### src/rtl/sisc_pkg.sv
// Shared SISC definitions: opcodes, instruction field layout and fetch FSM states.
package sisc_pkg;

  localparam logic [3:0] NOOP   = 4'b0000;
  localparam logic [3:0] ARITH  = 4'b0001;
  localparam logic [3:0] LOGIC  = 4'b0010;
  localparam logic [3:0] SHIFT  = 4'b0011;
  localparam logic [3:0] ROTATE = 4'b0100;
  localparam logic [3:0] LOAD   = 4'b0101;
  localparam logic [3:0] STORE  = 4'b0110;
  localparam logic [3:0] BRA    = 4'b0111;
  localparam logic [3:0] BRR    = 4'b1000;
  localparam logic [3:0] BNE    = 4'b1001;
  localparam logic [3:0] BNR    = 4'b1010;
  localparam logic [3:0] JPA    = 4'b1011;
  localparam logic [3:0] JPR    = 4'b1100;
  localparam logic [3:0] HLT    = 4'b1111;

  localparam logic [3:0] am_imm = 4'b1000;

  localparam int OPCODE_MSB = 31;
  localparam int OPCODE_LSB = 28;
  localparam int MM_MSB     = 27;
  localparam int MM_LSB     = 24;
  localparam int IMM_MSB    = 15;
  localparam int IMM_LSB    = 0;

  typedef enum logic [1:0] {
    F_IDLE = 2'd0,
    F_WAIT = 2'd1,
    F_FULL = 2'd2,
    F_DROP = 2'd3
  } fetch_state_t;

endpackage

### src/rtl/sisc_pc_next.sv
// Next-PC arithmetic: sequential increment, absolute target or PC-relative target.
module sisc_pc_next #(
  parameter int ADDR_W = 16
) (
  input  logic [ADDR_W-1:0] pc,
  input  logic [15:0]       imm,
  input  logic              pc_sel,
  input  logic              br_sel,
  output logic [ADDR_W-1:0] pc_next
);

  logic [ADDR_W-1:0] imm_low;

  // Sign-extending imm and reducing mod 2^ADDR_W leaves exactly its low ADDR_W bits.
  assign imm_low = imm[ADDR_W-1:0];

  always_comb begin
    pc_next = pc + ADDR_W'(1);
    if (pc_sel) begin
      if (br_sel) pc_next = imm_low;
      else        pc_next = pc + imm_low;
    end
  end

endmodule

### src/rtl/sisc_fetch.sv
// SISC instruction fetch: program counter, single-outstanding imem reads and a
// one-word prefetch buffer feeding the instruction register.
//
// state  | meaning
// F_IDLE | nothing outstanding, buffer empty
// F_WAIT | request outstanding, its data is wanted
// F_FULL | buffer holds the word at pc
// F_DROP | stale request outstanding, its data is discarded
module sisc_fetch
  import sisc_pkg::*;
#(
  parameter int ADDR_W  = 16,
  parameter int INSTR_W = 32
) (
  input  logic               clk,
  input  logic               rst,
  input  logic               ir_load,
  input  logic               pc_write,
  input  logic               pc_sel,
  input  logic               br_sel,
  input  logic               pc_rst,
  output logic               imem_req,
  output logic [ADDR_W-1:0]  imem_addr,
  input  logic               imem_valid,
  input  logic [INSTR_W-1:0] imem_rdata,
  output logic               fetch_ready,
  output logic [ADDR_W-1:0]  pc,
  output logic [INSTR_W-1:0] instr,
  output logic [3:0]         opcode,
  output logic [3:0]         mm,
  output logic [15:0]        imm
);

  fetch_state_t       state_q, state_d;
  logic [INSTR_W-1:0] buf_q;
  logic [ADDR_W-1:0]  pc_target, pc_d;
  logic               redirect, load_acc, req_d, buf_we;

  assign opcode = instr[OPCODE_MSB:OPCODE_LSB];
  assign mm     = instr[MM_MSB:MM_LSB];
  assign imm    = instr[IMM_MSB:IMM_LSB];

  assign redirect = pc_rst | (pc_write & pc_sel);
  assign load_acc = ir_load & (state_q == F_FULL);

  sisc_pc_next #(.ADDR_W(ADDR_W)) u_pc_next (
    .pc      (pc),
    .imm     (imm),
    .pc_sel  (pc_sel),
    .br_sel  (br_sel),
    .pc_next (pc_target)
  );

  // A sequential increment only takes effect together with an accepted load.
  always_comb begin
    pc_d = pc;
    if (pc_rst)                               pc_d = '0;
    else if (pc_write && (pc_sel || load_acc)) pc_d = pc_target;
  end

  always_comb begin
    state_d = state_q;
    req_d   = 1'b0;
    buf_we  = 1'b0;
    case (state_q)
      F_IDLE: begin
        if (!redirect) begin
          req_d   = 1'b1;
          state_d = F_WAIT;
        end
      end
      F_WAIT: begin
        if (imem_valid) begin
          buf_we  = !redirect;
          state_d = redirect ? F_IDLE : F_FULL;
        end else if (redirect) begin
          state_d = F_DROP;
        end
      end
      F_FULL: begin
        if (redirect || load_acc) state_d = F_IDLE;
      end
      F_DROP: begin
        if (imem_valid) state_d = F_IDLE;
      end
      default: state_d = F_IDLE;
    endcase
  end

  always_ff @(posedge clk or posedge rst) begin
    if (rst) begin
      state_q     <= F_IDLE;
      pc          <= '0;
      instr       <= '0;
      buf_q       <= '0;
      imem_req    <= 1'b0;
      imem_addr   <= '0;
      fetch_ready <= 1'b0;
    end else begin
      state_q     <= state_d;
      pc          <= pc_d;
      imem_req    <= req_d;
      fetch_ready <= (state_d == F_FULL);
      if (req_d)    imem_addr <= pc;
      if (buf_we)   buf_q     <= imem_rdata;
      if (load_acc) instr     <= buf_q;
    end
  end

endmodule

### config.mk
export PLATFORM = ihp-sg13g2
export DESIGN_NAME = sisc_fetch
export DESIGN_NICKNAME = d
export VERILOG_FILES = /design/src/rtl/sisc_pkg.sv /design/src/rtl/sisc_pc_next.sv /design/src/rtl/sisc_fetch.sv
export SDC_FILE = /design/constraint.sdc
export NUM_CORES = 1
export LEC_CHECK = 0
export BUFFER_PORTS_ARGS = -buffer_cell sg13g2_buf_2
export CAP_MARGIN = 20
export CORE_UTILIZATION = 45
export DETAILED_ROUTE_END_ITERATION = 6
export PLACE_DENSITY_LB_ADDON = 0.3
export SKIP_CTS_REPAIR_TIMING = 1
export SYNTH_ARGS = -nofsm -noshare
export SYNTH_HDL_FRONTEND = slang
export SYNTH_SLANG_ARGS = --single-unit
### constraint.sdc
create_clock -name clk -period 3.1 [get_ports clk]
set_input_delay 0.62 -clock clk [delete_from_list [all_inputs] [get_ports clk]]
set_output_delay 0.62 -clock clk [all_outputs]
set_load 0.005 [all_outputs]
==> results by group <==
Status
  – Outcome: finished with violations
  – Violated checks: fanout limit

Critical path
  – Worst reg2reg path endpoint: pc[15]$_DFFE_PP0P_
  – Worst EP arrival: about 2300 ps
  – Reg-to-reg setup timing slack: slightly above 1000 ps
  – Most frequent CP cell: o21ai_1
  – Type of the worst setup path: flop to flop
  – Critical Path Max Stage Delay: roughly 250 ps
  – Bufs and invs on worst path: 1
  – Critical Path Start Type: flop
  – Crit-path slowest cell: a221oi_1
  – WP data required: 3260 ps
  – Element type at the critical path end: flop
  – Max FO, Critical Path: 6
  – Crit path max-delay family: simple AND/OR/NAND/NOR gates
  – Worst Reg2Reg Path Length in Cells: 11
  – R2R Path Start: instr[1]$_DFFE_PP0P_
  – Critical path, cell by cell: buf_1, or2_2, a221oi_1, o21ai_1, and3_1, nor3_1, or3_2, a21oi_1, nor4_2, mux2_1, o21ai_1

Clock tree
  – Root buf cell: buf_8
  – Clock slew at reported path FFs: approximately 30 ps
  – Worst skew pair latency: 300 ps
  – H-tree depth: 4
  – Sink Count: 100
  – CTS tree: done
  – Worst-case clock buffer depth: 2
  – CTS buffer count: 17

Yosys
  – Mux cell area share after synthesis: 14.1%
  – Simple-gate share of the synthesized area: between 10% and 20%
  – Mapped cell area: 0.00977 mm2
  – Main combinational cell family by area after synthesis: multiplexers
  – Avg Cell Area, Syn: about 18 um2
  – Complex-gate fraction of the synthesized area: 10.8%
  – Post-Synthesis Cells: between 500 and 600
  – Total nets after synthesis: a little under 600
  – Synth cell types: 34
  – Synth Register Bits: 100
  – Ys Warns: 1
  – Register area share after synthesis: between 50% and 60%
  – Synth Flop Type: dfrbpq_1
  – Xor/xnor share of the synthesized area: 3.12%

Placed design
  – Post-DP HPWL: around 16 mm
  – Placer Congestion: 0.560
  – IO buf count: approximately 130
  – Placed inst area: 0.0107 mm2

Hold path
  – Hold Crit Start: buf_q[4]$_DFFE_PP0P_
  – Hold Crit Class: flop to flop
  – Hold Path Depth: 2
  – WHS Endpoint: instr[4]$_DFFE_PP0P_

Floorplanning
  – Initial cell density of the core: a little under half
  – Io pins: 130
  – Num rows: 38
  – Tap cells: 0
  – Die area: ~0.033 mm2
  – Placeable Area: 0.0211 mm2
  – Die height: roughly 180 um
  – Die X: roughly 180 um

STA
  – Slew @ Worst Pin: ~530 ps
  – Clock period minus final worst setup slack: approximately 2100 ps
  – Tcrit/Tclk final: around 67%
  – Clock skew: 4.37 ps
  – Relative max-transition margin: 78.7%
  – Hold Slack: approximately 290 ps
  – Max-fanout violation count: 1
  – Max-slew violation count: 0
  – Final hold vios: 0
  – Unrepaired setup endpoints after global routing: false
  – Max Freq: between 400 and 500 MHz
  – TNS Setup: 0 ps
  – Setup Viol. Count Final: 0

Final layout
  – Antenna diodes: 0
  – Reg area: between 0.004 and 0.005 mm2
  – Layout cell share with drive strength beyond 1: roughly 22%
  – Filler cells: approximately 1,100
  – Multi-input logic area: just over 0.004 mm2
  – Syn-to-layout area delta: 17.4%
  – Nets@finish: between 700 and 800
  – Final Cell Area: about 0.011 mm2

Drt
  – Vias per Instance: 6.14
  – Via count: approximately 4,200
  – ANT nets after route: 0
  – Final wirelength: ~19 mm
  – WL/cell: approximately 28 um
  – Number of DRC markers in iteration 0: ~250
  – Pre-antenna DRT Iters: 5
  – # DRC: 0

Global route
  – Total gr overflow: 0
  – Antenna violations before repair: 0
  – Total GRT Usage: 7.90%
  – Largest net degree at the start of global routing: 17
  – Wire length of the first global-routing pass: roughly 30 mm
  – Via count of the first global-routing pass: between 4,000 and 5,000

Power
  – Sw Pwr: between 1 and 1.5 mW
  – Pwr Total: about 5.3 mW
  – Sequential share of power: a little over half
  – Switching Share: between 20% and 30%
  – Logic pwr share: between 20% and 30%
  – Int Pwr: between 4 and 5 mW
  – Power share of the clock group: 22.0%
  – Max VDD drop: around 6.2 mV
  – Leakage power: between 600 and 700 nW
  – Pwr/cell area: between 400 and 500 mW/mm2

Job
  – Max-cap violations: 0
==> placed cells by master (no fill, tap or decap), types with 10 or more instances in the layout <==
master,count
and2_1,12
buf_2,129
nand3_1,12
inv_1,31
a21oi_1,26
mux2_1,75
dfrbpq_1,100
nor3_1,19
buf_1,53
xnor2_1,16
a221oi_1,12
o21ai_1,45
nor2_1,34
nand2b_1,10
buf_16,16
a21o_1,10
nor2b_1,10
nand2_1,31
==> through the flow <==
step / worst slack, ps / std cells / util [%]
finish: 1020 / 684 / 54.4
global route: 855 / 684 / 54.4
CTS: 1040 / 684 / 54.4
detailed placement: 958 / 655 / 50.5
global placement: 1040 / 655 / 50.5
floorplan: 550 / 543 / -
==> cell type report <==
class                      instances  share of cell area, %
multi-input combinational        353                   35.6
clock buffer                      17                   6.53
sequential                       100                   42.7
inverter                          19                  0.901
timing repair buffer             183                   13.7
clock inverter                    12                  0.569
==> synthesized netlist by cell type, drive strengths merged (8+ instances only) <==
| cell type | count | area, um2 |
|---|---|---|
| nand2 | 31 | 225 |
| nand3 | 12 | 109 |
| a221oi | 12 | 174 |
| nor2b | 10 | 90.7 |
| nor3 | 20 | 189 |
| a21oi | 27 | 250 |
| nand2b | 10 | 90.7 |
| mux2 | 76 | 1380 |
| o21ai | 45 | 408 |
| inv | 19 | 103 |
| nor2 | 34 | 247 |
| a21o | 10 | 127 |
| and2 | 12 | 109 |
| xnor2 | 16 | 232 |
| dfrbpq | 100 | 4900 |
| a22oi | 9 | 97.6 |
| buf | 71 | 684 |
| or2 | 8 | 74.4 |
==> flip-flops by register name, summed over array words and instances, names as in the netlist <==
signal,count
imem_req,1
imem_addr,16
instr,32
buf_q,32
fetch_ready,1
state_q,2
pc,16
==> per-layer routing <==
metal	routed length [um]	global-route usage, %	part of all wire [%]	up-vias
Metal5	6	0	0.031	-
Metal4	573	0.0135	2.9	2
Metal3	8710	12.4	45	121
Metal2	10200	20.0	52	1880
Metal1	-	-	-	2197
==> power by group through the flow <==
stage	Clock (mW)	Combinational, mW	Sequential, mW
4_1_cts	1.19	1.36	2.83
3_3_place_gp	0	1.33	2.82
3_5_place_dp	0	1.35	2.84
2_1_floorplan	0	0.948	2.72
5_1_grt	1.24	1.48	2.88
6_report	1.17	1.34	2.81
==> logic make-up after synthesis <==
logic type | Yosys count
AO/OA/AOI/OAI | 103
XOR/XNOR | 21
buffers and inverters | 90
flip-flops | 100
multiplexers | 76
AND/OR/NAND/NOR | 153
==> tightest hold or removal path: cells and delay by family (launching register included) <==
kind	cells	cell delay, ps
DFF	1	180
and+or+nand+nor	1	40
AOI/OAI and AO/OA	1	40
==> worst max path at each step <==
stage	endpoint	slack [ps]	cells after the start	startpoint
after floorplan	buf_q[0]$_DFFE_PP0P_	550	1	rst
after global placement	pc[14]$_DFFE_PP0P_	1040	10	ir_load
after detailed placement	pc[14]$_DFFE_PP0P_	960	10	ir_load
after CTS	pc[15]$_DFFE_PP0P_	1040	11	instr[1]$_DFFE_PP0P_
after global routing	pc[15]$_DFFE_PP0P_	860	11	instr[1]$_DFFE_PP0P_
final	pc[15]$_DFFE_PP0P_	1020	11	instr[1]$_DFFE_PP0P_
Power figures use the tool's default switching activity.
